## src/rtl/addr4u_pkg.sv

```systemverilog
// Shared widths, S1 operand bundle and mod-3 helper for the addr4u pipe.
// Imported by addr4u_core and addr4u_pipe.
package addr4u_pkg;

  localparam int OPW     = 4;
  localparam int SUMW    = 5;
  localparam int ERRCNTW = 8;
  localparam int TXNCNTW = 16;

  typedef struct packed {
    logic [OPW-1:0] a;
    logic [OPW-1:0] b;
  } s1_t;

  function automatic logic [1:0] mod3(input logic [SUMW-1:0] v);
    return 2'(v % SUMW'(3));
  endfunction

endpackage

```

## src/rtl/addr4u_core.sv

```systemverilog
// Combinational 4-bit unsigned adder; any port-compatible variant may replace it.
// Ports: A[3:0], B[3:0] operands; O[4:0] sum with carry in bit 4.
module addr4u_core
  import addr4u_pkg::*;
(
  input  logic [OPW-1:0]  A,
  input  logic [OPW-1:0]  B,
  output logic [SUMW-1:0] O
);

  assign O = {1'b0, A} + {1'b0, B};

endmodule

```

## src/rtl/addr4u_pipe.sv

```systemverilog
// Two-stage valid/ready pipe around addr4u_core with result/error counters.
// Ports: clk, rst (sync, active-high); in_valid/in_ready/in_a/in_b upstream;
// out_valid/out_ready/out_sum/out_err downstream; err_cnt, txn_cnt counters.
// Macro ADDR4U_RESCHK_EN adds a mod-3 residue check driving out_err/err_cnt.
module addr4u_pipe
  import addr4u_pkg::*;
(
  input  logic               clk,
  input  logic               rst,
  input  logic               in_valid,
  output logic               in_ready,
  input  logic [OPW-1:0]     in_a,
  input  logic [OPW-1:0]     in_b,
  output logic               out_valid,
  input  logic               out_ready,
  output logic [SUMW-1:0]    out_sum,
  output logic               out_err,
  output logic [ERRCNTW-1:0] err_cnt,
  output logic [TXNCNTW-1:0] txn_cnt
);

  logic               s1_vld_q, s1_vld_d;
  s1_t                s1_q, s1_d;
  logic               s2_vld_q, s2_vld_d;
  logic [SUMW-1:0]    sum_q, sum_d;
  logic [TXNCNTW-1:0] txn_q, txn_d;
  logic [SUMW-1:0]    core_sum;
  logic               acc, s2_ld, fire;

  addr4u_core u_core (
    .A (s1_q.a),
    .B (s1_q.b),
    .O (core_sum)
  );

  always_comb begin
    s2_ld    = s1_vld_q & (~s2_vld_q | out_ready);
    fire     = s2_vld_q & out_ready;
    // held low while rst is high so nothing is taken in the reset cycle
    in_ready = ~rst & (~s1_vld_q | s2_ld);
    acc      = in_valid & in_ready;
    s1_vld_d = acc | (s1_vld_q & ~s2_ld);
    s1_d     = s1_q;
    if (acc) begin
      s1_d.a = in_a;
      s1_d.b = in_b;
    end
    s2_vld_d = s2_ld | (s2_vld_q & ~out_ready);
    sum_d    = s2_ld ? core_sum : sum_q;
    txn_d    = txn_q + TXNCNTW'(fire);
  end

  always_ff @(posedge clk) begin
    if (rst) begin
      s1_vld_q <= 1'b0;
      s1_q     <= '0;
      s2_vld_q <= 1'b0;
      sum_q    <= '0;
      txn_q    <= '0;
    end else begin
      s1_vld_q <= s1_vld_d;
      s1_q     <= s1_d;
      s2_vld_q <= s2_vld_d;
      sum_q    <= sum_d;
      txn_q    <= txn_d;
    end
  end

  assign out_valid = s2_vld_q;
  assign out_sum   = sum_q;
  assign txn_cnt   = txn_q;

`ifdef ADDR4U_RESCHK_EN
  logic               err_q, err_d, chk_err;
  logic [ERRCNTW-1:0] errc_q, errc_d;
  logic [1:0]         res_ab;

  always_comb begin
    res_ab  = mod3(SUMW'(mod3(SUMW'(s1_q.a)))
                 + SUMW'(mod3(SUMW'(s1_q.b))));
    chk_err = res_ab != mod3(core_sum);
    err_d   = s2_ld ? chk_err : err_q;
    errc_d  = errc_q;
    if (fire && err_q && errc_q != '1)
      errc_d = errc_q + ERRCNTW'(1);
  end

  always_ff @(posedge clk) begin
    if (rst) begin
      err_q  <= 1'b0;
      errc_q <= '0;
    end else begin
      err_q  <= err_d;
      errc_q <= errc_d;
    end
  end

  assign out_err = err_q;
  assign err_cnt = errc_q;
`else
  assign out_err = 1'b0;
  assign err_cnt = '0;
`endif

endmodule
```

## config.mk

```make
export PLATFORM = ihp-sg13g2
export DESIGN_NAME = addr4u_pipe
export DESIGN_NICKNAME = d
export VERILOG_FILES = /design/src/rtl/addr4u_pkg.sv /design/src/rtl/addr4u_core.sv /design/src/rtl/addr4u_pipe.sv
export SDC_FILE = /design/constraint.sdc
export NUM_CORES = 1
export LEC_CHECK = 0
export ABC_AREA = 1
export BUFFER_PORTS_ARGS = -buffer_cell sg13g2_buf_2
export CAP_MARGIN = 5
export CORE_ASPECT_RATIO = 0.9
export CORE_UTILIZATION = 55
export CTS_CLUSTER_DIAMETER = 50
export DETAILED_ROUTE_END_ITERATION = 10
export PLACE_DENSITY = 0.84
export SYNTH_ARGS = -nofsm -noshare
export SYNTH_HDL_FRONTEND = slang
export SYNTH_SLANG_ARGS = --single-unit
```

## constraint.sdc

```tcl
create_clock -name clk -period 2.5 [get_ports clk]
set_input_delay 0.5 -clock clk [delete_from_list [all_inputs] [get_ports clk]]
set_output_delay 0.5 -clock clk [all_outputs]
set_load 0.005 [all_outputs]
```

==> results by group, run 1 <==
Clocking
  – Number of hold buffers added after cts: 0
  – Maximum clock insertion buffer count: 2
  – CTS Buf Count: 9
  – Clock insertion delay at the later pin of the skew report: between 0.2 and 0.25 ns
  – TritonCTS clock tree: done
  – Max H-tree Level: 3
  – Post-CTS Setup Repair Bufs: 0
  – Post-CTS sizing: 0
  – Clock-pin slew of the registers on the worst-case setup and hold paths: 0.04 ns
  – Clk sinks: 31
  – Clk Tree Root Cell: sg13g2_buf_4

Placed design
  – Gpl congestion: 0.4805
  – Worst slack at placement: around 0.45 ns
  – Port Buffer Count: 34
  – Post-DP HPWL: around 3.4 mm

Layout
  – Fraction of final layout cells with drive strength greater than 1: 19.59%
  – Count of antenna diodes in the layout: 0
  – P&R area growth vs syn: 25.34%
  – Share of the core filled with cells: approximately 71%
  – Filler cell count: approximately 240
  – Most common library cell in the layout ignoring fill and taps: sg13g2_buf_2
  – Final #Nets: roughly 260
  – Commonest cells after routing, fill and taps aside: 34 x sg13g2_buf_2, 31 x sg13g2_dfrbpq_1, 31 x sg13g2_tiehi

Global routing
  – Overall fraction of global-route tracks in use: under 10%
  – GR Overflow Total: 0
  – Largest net degree at the start of global routing: 9
  – Wire length of the first global-routing pass: 6.919 mm
  – Number of antenna violations at the first check in global routing: 0
  – Number of global-route vias before repair: 1211

Logic synthesis
  – Yosys reg bits: 31
  – Number of instances in the synthesized netlist: 169
  – Most area-hungry cell type in the Yosys netlist: sg13g2_dfrbpq_1
  – Number of distinct library cells after synthesis: 20
  – Portion of the post-synthesis area used by sequential elements: approximately 57%
  – Synth warn: 1
  – Top post-synthesis cells by area: sg13g2_dfrbpq_1 57%, sg13g2_nor2_1 5.4%, sg13g2_inv_1 5.3%
  – Avg Synthesized Cell Area: 15.80 sq um
  – Post-synthesis instance area: roughly 0.0027 sq mm
  – Area share of the largest cell type after synthesis: a little under three fifths

Routing
  – Average via count per standard cell: roughly 4.7
  – Initial detailed-routing violation count: 45
  – Drt pass-1 iters: 5
  – Average wire length per cell after detail routing: 17.04 microns
  – Total via count in the routed design: ~1200
  – Antenna Nets Post-Route: 0
  – Residual DRC count: 0
  – Total wire length after detailed routing: 4.175 mm

STA
  – Sum of negative setup slack: 0 ns
  – Unrepaired setup endpoints after global routing: false
  – Finish-stage setup viols: 0
  – Slew headroom: a little over 90%
  – Max-slew violation count: 0
  – Pins over their fanout limit: 0
  – Hold Violations, Final: 0
  – Fmax: between 500 and 600 MHz
  – Final worst-path cycle share: between 70% and 80%
  – Final critical-path required period: between 1.5 and 2 ns
  – Fin Clk Skew: between 0.002 and 0.0025 ns
  – Final Worst Setup Slack: between 0.6 and 0.7 ns
  – Transition time at the pin with the least slew margin: 0.2116 ns

Worst setup path
  – Worst Path Max Fanout: 5
  – Crit end category: register
  – Highest-delay cell along the critical path: sg13g2_nand4_1
  – Cell-by-cell listing of the critical path: buf_2, nand3_1, nor3_2, nand4_1, nor3_2, nand4_1, nor3_2, nand3_1, nand2b_2, nor2b_2
  – R2R cell count: 9
  – Arrival time at the worst endpoint: between 1.5 and 2 ns
  – Crit Path Class: in -> reg
  – Delay of the slowest cell on the worst path: 0.22 ns
  – Category of the worst setup path launch point: input pin
  – CP most frequent cell: sg13g2_nor3_2
  – Data required time at the worst endpoint: about 2.6 ns

Outcome
  – Outcome: complete, no violations

Flow run
  – # Max-Cap Violations: 0

Floorplanning
  – Initial core utilization: a little under three fifths
  – Die span in x: 108.5 microns
  – IO Count: 44
  – Die footprint: 0.01097 sq mm
  – Floorplan row count: 17
  – Placeable core area: about 0.0047 sq mm
  – Tapcell count: 0
  – Height of the chip: roughly 100 microns

Worst hold path
  – Path type of the worst min-delay path: reg -> reg
  – Hold-critical path depth: 2

Power and ir drop
  – Worst vdd rail ir drop: approximately 3000 uV
  – Power density of the placed cells: slightly below 300 mW/mm^2
  – Leakage power of the design: approximately 0.097 uW
cell usage after synthesis, drive strengths merged:
cell type  number
a21o            1
a21oi           9
and2            2
buf            13
dfrbpq         31
inv            26
nand2          11
nand2b          2
nand3          10
nand4           3
nor2           20
nor2b           1
nor3           16
o21ai          15
tiehi           1
tielo           1
xnor2           3
xor2            4
metal layers:
layer   vias up  wire length [microns]  GRT usage, %
Metal1      669                      -             -
Metal2      468                   2357         15.01
Metal3       11                   1742         8.592
Metal4        2                     70             0
Metal5        -                      4             0
flip-flops by register name, indices dropped and copies added, names as in the netlist:
| name | flops |
|---|---|
| out_sum | 5 |
| s1_q | 8 |
| s1_vld_q | 1 |
| out_valid | 1 |
| txn_cnt | 16 |
worst max-delay path: cells and delay by family:
kind	cells	cell delay [ns]
and+or+nand+nor	9	1.35
buffers and inverters	1	0.06
final timing paths:
| kind | slack, ns | from | to |
|---|---|---|---|
| worst min-delay path | 0.31 | s1_vld_q$_SDFF_PP0_ | out_valid$_SDFF_PP0_ |
| worst max register to register | 0.82 | out_valid$_SDFF_PP0_ | txn_cnt[15]$_SDFF_PP0_ |
| worst min register to register | 0.31 | s1_vld_q$_SDFF_PP0_ | out_valid$_SDFF_PP0_ |
| worst max-delay path | 0.68 | out_ready | txn_cnt[15]$_SDFF_PP0_ |
where the power goes:
group          switching [uW]  internal [uW]
registers                6.81            688
logic                    28.9           20.1
clock network             108            132
final cells by class:
type	count	area [sq um]	area share, %
clock inverters	1	5.443	0.1626
flip-flops and latches	31	1519	45.37
multi-input cells	97	901.8	26.94
repair buffers	41	359.3	10.73
inverters	26	141.5	4.228
tie cells	40	290.3	8.672
clock buffers	9	130.6	3.902
cell families after synthesis:
kind of cell / count (synthesis) / synth area share, %
xor+xnor: 7 / 3.804
simple gates: 65 / 21.33
other cells: 2 / 0.5435
buf+inv: 39 / 8.832
compound gates: 25 / 8.628
flops: 31 / 56.86
stage by stage:
stage | cells | cell area [sq um] | hold WS (ns) | total power [uW]
3_3_place_gp | 235 | 3211 | 0.2945 | 748.3
2_1_floorplan | 207 | 2947 | 0.2879 | 734.6
5_1_grt | 245 | 3348 | 0.3371 | 1021
6_report | 245 | 3348 | 0.3107 | 984.4
4_1_cts | 245 | 3348 | 0.3059 | 991.6
3_5_place_dp | 235 | 3211 | 0.2959 | 749.8
(Power assumes the default switching activity.)
==> inputs of run 2 (changes only) <==
Settings changed: ABC_AREA 1 to 0, CORE_UTILIZATION 55 to 53, PLACE_DENSITY 0.84 to 0.8.
Clock period 2.5 ns to 1.8 ns, I/O delays scaled along.
==> run 2 against run 1 <==
  * Critical path depth down 4
  * Flip-flop and latch count unchanged
  * Cell area rose by 3.0%
==> results by group, run 2 <==
Logic synthesis
  – Number of distinct library cells after synthesis: 23
  – Most numerous cell in the Yosys netlist: sg13g2_dfrbpq_1
  – Portion of the post-synthesis area used by sequential elements: between 50 and 60%
  – Synth warn: 1
  – Synth cell count leaders: 31 x sg13g2_dfrbpq_1, 24 x sg13g2_nor2_1, 14 x sg13g2_xnor2_1, 12 x sg13g2_buf_1
  – Avg Synthesized Cell Area: approximately 18 sq um
  – Most instantiated flip-flop cell in the synthesis netlist: sg13g2_dfrbpq_1
  – Yosys reg bits: 31
  – Post-synthesis instance area: about 0.0028 sq mm
  – Most area-hungry cell type in the Yosys netlist: sg13g2_dfrbpq_1
  – Area share of the largest cell type after synthesis: a little over half
  – Number of instances in the synthesized netlist: between 150 and 200
  – Top post-synthesis cells by area: sg13g2_dfrbpq_1 55%, sg13g2_xnor2_1 7.3%, sg13g2_nor2_1 6.3%

Floorplanning
  – Floorplan row count: 17
  – Placeable core area: approximately 0.0049 sq mm
  – Initial core utilization: 57.15%
  – Die footprint: 0.01156 sq mm
  – IO Count: 44
  – Height of the chip: 103.8 microns
  – Tapcell count: 0
  – Die span in x: between 100 and 150 microns

Power and ir drop
  – Worst vdd rail ir drop: roughly 2500 uV
  – Leakage power of the design: ~0.10 uW
  – Power density of the placed cells: about 400 mW/mm^2

Layout
  – Final Instance Area: roughly 0.0034 sq mm
  – Number of flip-flops under the largest register name: 16
  – Final #Nets: approximately 250
  – P&R area growth vs syn: 23.78%
  – Count of antenna diodes in the layout: 0
  – Filler cell count: 240
  – Share of the core filled with cells: 70.74%
  – Fraction of final layout cells with drive strength greater than 1: a little under a fifth
  – Most common library cell in the layout ignoring fill and taps: sg13g2_buf_2
  – Final Non-Filler Cells: 232
  – Commonest cells after routing, fill and taps aside: 34 x sg13g2_buf_2, 31 x sg13g2_dfrbpq_1, 31 x sg13g2_tiehi

Global routing
  – Largest net degree at the start of global routing: 9
  – Number of antenna violations at the first check in global routing: 0
  – GR Overflow Total: 0
  – Number of global-route vias before repair: around 1100
  – Wire length of the first global-routing pass: a little over 7 mm
  – Overall fraction of global-route tracks in use: between 5 and 6%

Routing
  – Total via count in the routed design: about 1100
  – Initial detailed-routing violation count: 67
  – Average via count per standard cell: approximately 4.7
  – Drt pass-1 iters: 4
  – Average wire length per cell after detail routing: around 19 microns
  – Antenna Nets Post-Route: 0
  – Residual DRC count: 0
  – Total wire length after detailed routing: 4.389 mm

Clocking
  – Number of hold buffers added after cts: 0
  – CTS Buf Count: 9
  – Clock-pin slew of the registers on the worst-case setup and hold paths: approximately 0.040 ns
  – Maximum clock insertion buffer count: 2
  – Clock insertion delay at the later pin of the skew report: 0.22 ns
  – Post-CTS Setup Repair Bufs: 0
  – Clk Tree Root Cell: sg13g2_buf_4
  – Clk sinks: 31
  – Max H-tree Level: 3
  – TritonCTS clock tree: done
  – Post-CTS sizing: 0

Worst setup path
  – R2R cell count: 6
  – Crit. Startpoint: txn_cnt[0]$_SDFF_PP0_
  – Data required time at the worst endpoint: 1.90 ns
  – Category of the worst setup path launch point: register
  – Worst Path Max Fanout: 5
  – Delay of the slowest cell on the worst path: 0.22 ns
  – Highest-delay cell along the critical path: sg13g2_dfrbpq_1
  – Crit Path Class: reg -> reg
  – Crit end category: register
  – Arrival time at the worst endpoint: roughly 1.3 ns
  – Worst r2r src: txn_cnt[0]$_SDFF_PP0_
  – Cell-by-cell listing of the critical path: and4_1, nand4_1, buf_1, nor3_1, xnor2_1, nor2_1

STA
  – Final worst-path cycle share: about 68%
  – Pins over their fanout limit: 0
  – Sum of negative setup slack: 0 ns
  – Slew headroom: about nine tenths
  – Finish-stage setup viols: 0
  – Final critical-path required period: ~1.2 ns
  – Hold Violations, Final: 0
  – Transition time at the pin with the least slew margin: approximately 0.29 ns
  – Fin Clk Skew: 0.003778 ns
  – Fmax: between 800 and 900 MHz
  – Unrepaired setup endpoints after global routing: false
  – Worst hold margin: around 0.3 ns
  – Max-slew violation count: 0

Flow run
  – # Max-Cap Violations: 0

Placed design
  – Post-DP HPWL: between 3 and 4 mm
  – Gpl congestion: around 0.48
  – Port Buffer Count: 34
  – # placed instances: approximately 220
  – Placed Instance Area: 0.003311 sq mm

Worst hold path
  – Path type of the worst min-delay path: reg -> reg
  – Hold Crit Start: out_sum[3]$_SDFFE_PP0P_
  – Hold-critical path depth: 2

Outcome
  – Outcome: complete, no violations
## run 2: metal layers
metal	vias up	wire length [microns]	track usage (%)
Metal1	639	-	-
Metal2	453	2637	15.54
Metal3	4	1745	8.153
Metal4	0	7	0
Metal5	-	0	0
## run 2: cell families after synthesis
logic type,Yosys count,synth area share (%)
buffers and inverters,18,4.625
AO/OA/AOI/OAI,12,4.104
XOR/XNOR,22,11.47
AND/OR/NAND/NOR,64,19.54
other,2,0.5212
multiplexers,8,5.212
flip-flops,31,54.53
## run 2: through the flow
step                      power [uW]  setup WS [ns]
final                           1393         0.5701
after global routing            1451         0.4467
after CTS                       1405         0.5673
after detailed placement        1063         0.3607
after global placement          1059         0.4104
after floorplan                 1038         0.5989
## run 2: worst paths after layout
| check | slack, ns | endpoint |
|---|---|---|
| setup / recovery | 0.57 | txn_cnt[12]$_SDFF_PP0_ |
| hold / removal | 0.30 | out_sum[3]$_SDFFE_PP0P_ |
| setup reg to reg | 0.57 | txn_cnt[12]$_SDFF_PP0_ |
| hold reg to reg | 0.30 | out_sum[3]$_SDFFE_PP0P_ |
## run 2: report_power, final
part	switching [uW]	internal [uW]	total, uW
Clock	155	184	339
Sequential	12.8	960	973
Combinational	40.1	41.6	81.7
## run 2: worst max-delay path, delay by kind of cell (launching register included)
family | cells | cell delay [ns]
flip-flops | 1 | 0.22
buffers and inverters | 1 | 0.16
XOR/XNOR | 1 | 0.11
AND/OR/NAND/NOR | 4 | 0.61
## run 2: final cells by class
| class | instances | area, sq um | area share, % |
|---|---|---|---|
| Sequential cell | 31 | 1519 | 44.05 |
| Multi-Input combinational cell | 106 | 1123 | 32.58 |
| Timing Repair Buffer | 40 | 352.0 | 10.21 |
| Tie cell | 40 | 290.3 | 8.421 |
| Clock buffer | 9 | 130.6 | 3.789 |
| Inverter | 5 | 27.22 | 0.7895 |
| Clock inverter | 1 | 5.443 | 0.1579 |
==> inputs of run 3 (changes only) <==
Clock period 1.8 ns to 1.2 ns, I/O delays scaled along.
==> run 3 against run 2 <==
  * Wire length rose by 3.5%
  * Setup slack got worse by 0.49 ns
  * Clock skew is essentially flat
  * Clock-buffer cell count did not move
  * Maximum frequency rose by 9.7%
  * Sequential power grew 50%
  * Die area unchanged
  * Register-to-register slack worse by 0.49 ns
  * Cell area increased by 1.7%
==> results by group, run 3 (synthesis gave the netlist of run 2 again) <==
Power and ir drop
  – Power density of the placed cells: approximately 600 mW/mm^2
  – Leakage power of the design: a little over 0.1 uW
  – Final Total Pwr: between 2000 and 2500 uW
  – Worst vdd rail ir drop: 11950 uV

Worst setup path
  – Category of the worst setup path launch point: register
  – Largest delay contributor family on the critical path: simple AND/OR/NAND/NOR gates
  – Critical path buffers and inverters: 1
  – R2R cell count: 6
  – Cell-by-cell listing of the critical path: and4_1, nand4_1, buf_4, nor4_1, xnor2_1, nor2_1
  – Worst r2r src: txn_cnt[1]$_SDFF_PP0_
  – Worst-case register-to-register setup slack: between 0.07 and 0.08 ns
  – Highest-delay cell along the critical path: sg13g2_dfrbpq_1
  – Delay of the slowest cell on the worst path: 0.21 ns
  – Worst Path Max Fanout: 8
  – Endpoint of the worst-slack reg-to-reg timing path: txn_cnt[14]$_SDFF_PP0_
  – Crit end category: register
  – Crit Path Class: reg -> reg
  – Arrival time at the worst endpoint: between 1 and 1.5 ns
  – Crit. Startpoint: txn_cnt[1]$_SDFF_PP0_
  – Data required time at the worst endpoint: 1.29 ns

Floorplanning
  – IO Count: 44
  – Floorplan row count: 17
  – Tapcell count: 0
  – Initial core utilization: a little under three fifths
  – Die footprint: 0.01156 sq mm
  – Height of the chip: ~100 microns
  – Placeable core area: 0.004873 sq mm
  – Die span in x: between 100 and 150 microns

Layout
  – Fraction of final layout cells with drive strength greater than 1: between 10% and 20%
  – Final Non-Filler Cells: roughly 240
  – Count of antenna diodes in the layout: 0
  – Commonest cells after routing, fill and taps aside: 34 x sg13g2_buf_2, 31 x sg13g2_tiehi, 29 x sg13g2_dfrbpq_1
  – Most common library cell in the layout ignoring fill and taps: sg13g2_buf_2
  – Final Instance Area: approximately 0.0035 sq mm
  – Number of flip-flops under the largest register name: 16
  – P&R area growth vs syn: 25.86%
  – Final #Nets: 250

Routing
  – Total via count in the routed design: approximately 1100
  – Drt pass-1 iters: 4
  – Top routing layer in use: Metal4
  – Total wire length after detailed routing: 4.544 mm
  – Initial detailed-routing violation count: 44
  – Wire length on Metal2: around 2.8 mm
  – Residual DRC count: 0
  – Metal3 wire len: 1.698 mm
  – Antenna Nets Post-Route: 0
  – DR WL Metal4: roughly 14 microns
  – Average wire length per cell after detail routing: about 19 microns
  – Average via count per standard cell: around 4.8

Placed design
  – Gpl congestion: about 0.48
  – Post-DP HPWL: 3.696 mm
  – Port Buffer Count: 34
  – Placed Instance Area: 0.003355 sq mm
  – # placed instances: 227
  – Worst slack at placement: -0.007352 ns

STA
  – Transition time at the pin with the least slew margin: just under 0.3 ns
  – Pins over their fanout limit: 0
  – Unrepaired setup endpoints after global routing: false
  – Finish-stage setup viols: 0
  – Fmax: roughly 890 MHz
  – Hold Violations, Final: 0
  – Fin Clk Skew: 0.003746 ns
  – Final critical-path required period: 1.121 ns
  – Worst hold margin: approximately 0.20 ns
  – Slew headroom: about nine tenths
  – Final Worst Setup Slack: 0.07881 ns
  – Final worst-path cycle share: 93.43%
  – Max-slew violation count: 0

Outcome
  – Outcome: complete, no violations

Clocking
  – Maximum clock insertion buffer count: 2
  – Clock-pin slew of the registers on the worst-case setup and hold paths: around 0.04 ns
  – Clk Tree Root Cell: sg13g2_buf_4
  – Clk sinks: 31
  – Max H-tree Level: 3
  – Clock insertion delay at the later pin of the skew report: approximately 0.21 ns
  – CTS Buf Count: 9
  – Number of hold buffers added after cts: 0
  – TritonCTS clock tree: done

Global routing
  – Number of antenna violations at the first check in global routing: 0
  – Largest net degree at the start of global routing: 9
  – Wire length of the first global-routing pass: approximately 7.4 mm
  – GR Overflow Total: 0
  – Number of global-route vias before repair: roughly 1200
  – Overall fraction of global-route tracks in use: under 10%

Worst hold path
  – Hold Crit Start: in_valid
  – Path type of the worst min-delay path: in -> reg
  – Worst Hold End: s1_vld_q$_SDFF_PP0_
  – Hold-critical path depth: 3

Flow run
  – # Max-Cap Violations: 0
## run 3: cell count changes in the layout (fill, tap and decap cells not counted), sizes merged
cell,previous run,this run
buf,49,54
## run 3: worst max-delay path by stage
stage | to | slack, ns | cells past startpoint
CTS | txn_cnt[14]$_SDFF_PP0_ | 0.02 | 6
detailed placement | txn_cnt[14]$_SDFF_PP0_ | -0.007 | 7
global route | txn_cnt[15]$_SDFF_PP0_ | 0.003 | 6
global placement | txn_cnt[15]$_SDFF_PP0_ | 0.04 | 7
floorplan | txn_cnt[15]$_SDFF_PP0_ | 0.12 | 6
finish | txn_cnt[14]$_SDFF_PP0_ | 0.08 | 6
## run 3: metal layers
layer	global-route usage [%]	vias up
Metal1	-	653
Metal2	16.63	473
Metal3	8.059	7
Metal4	0	0
Metal5	0	-
## run 3: repair_timing
action,CTS,global route
gates resized for setup,1,2
setup buffers,0,0
pin swaps,0,2
setup endpoints to repair,1,2
## run 3: layout make-up
class                      count  area (sq um)
clock buffer                   9         130.6
clock inverter                 1         5.443
fill                         235          1368
inverter                       5         27.22
multi-input combinational    106          1134
sequential                    31          1522
tie                           40         290.3
timing repair buffer          45         395.5
## run 3: metrics by stage
| step | utilization [%] | setup TNS (ns) |
|---|---|---|
| after floorplan | - | 0 |
| after global placement | 68.84 | 0 |
| after detailed placement | 68.84 | -0.007352 |
| after CTS | 71.85 | 0 |
| after global routing | 71.93 | 0 |
| final | 71.93 | 0 |
## run 3: power breakdown
part | internal (uW) | switching, uW
clock | 276 | 225
combinational | 63.3 | 62.7
sequential | 1440 | 18.4
## run 3: worst register-to-register path: cells and delay by family, from the launching register on
| family | cells | stage delay (ns) |
|---|---|---|
| buffers and inverters | 1 | 0.12 |
| DFF | 1 | 0.21 |
| xor gates and xnor gates | 1 | 0.13 |
| and+or+nand+nor | 4 | 0.53 |
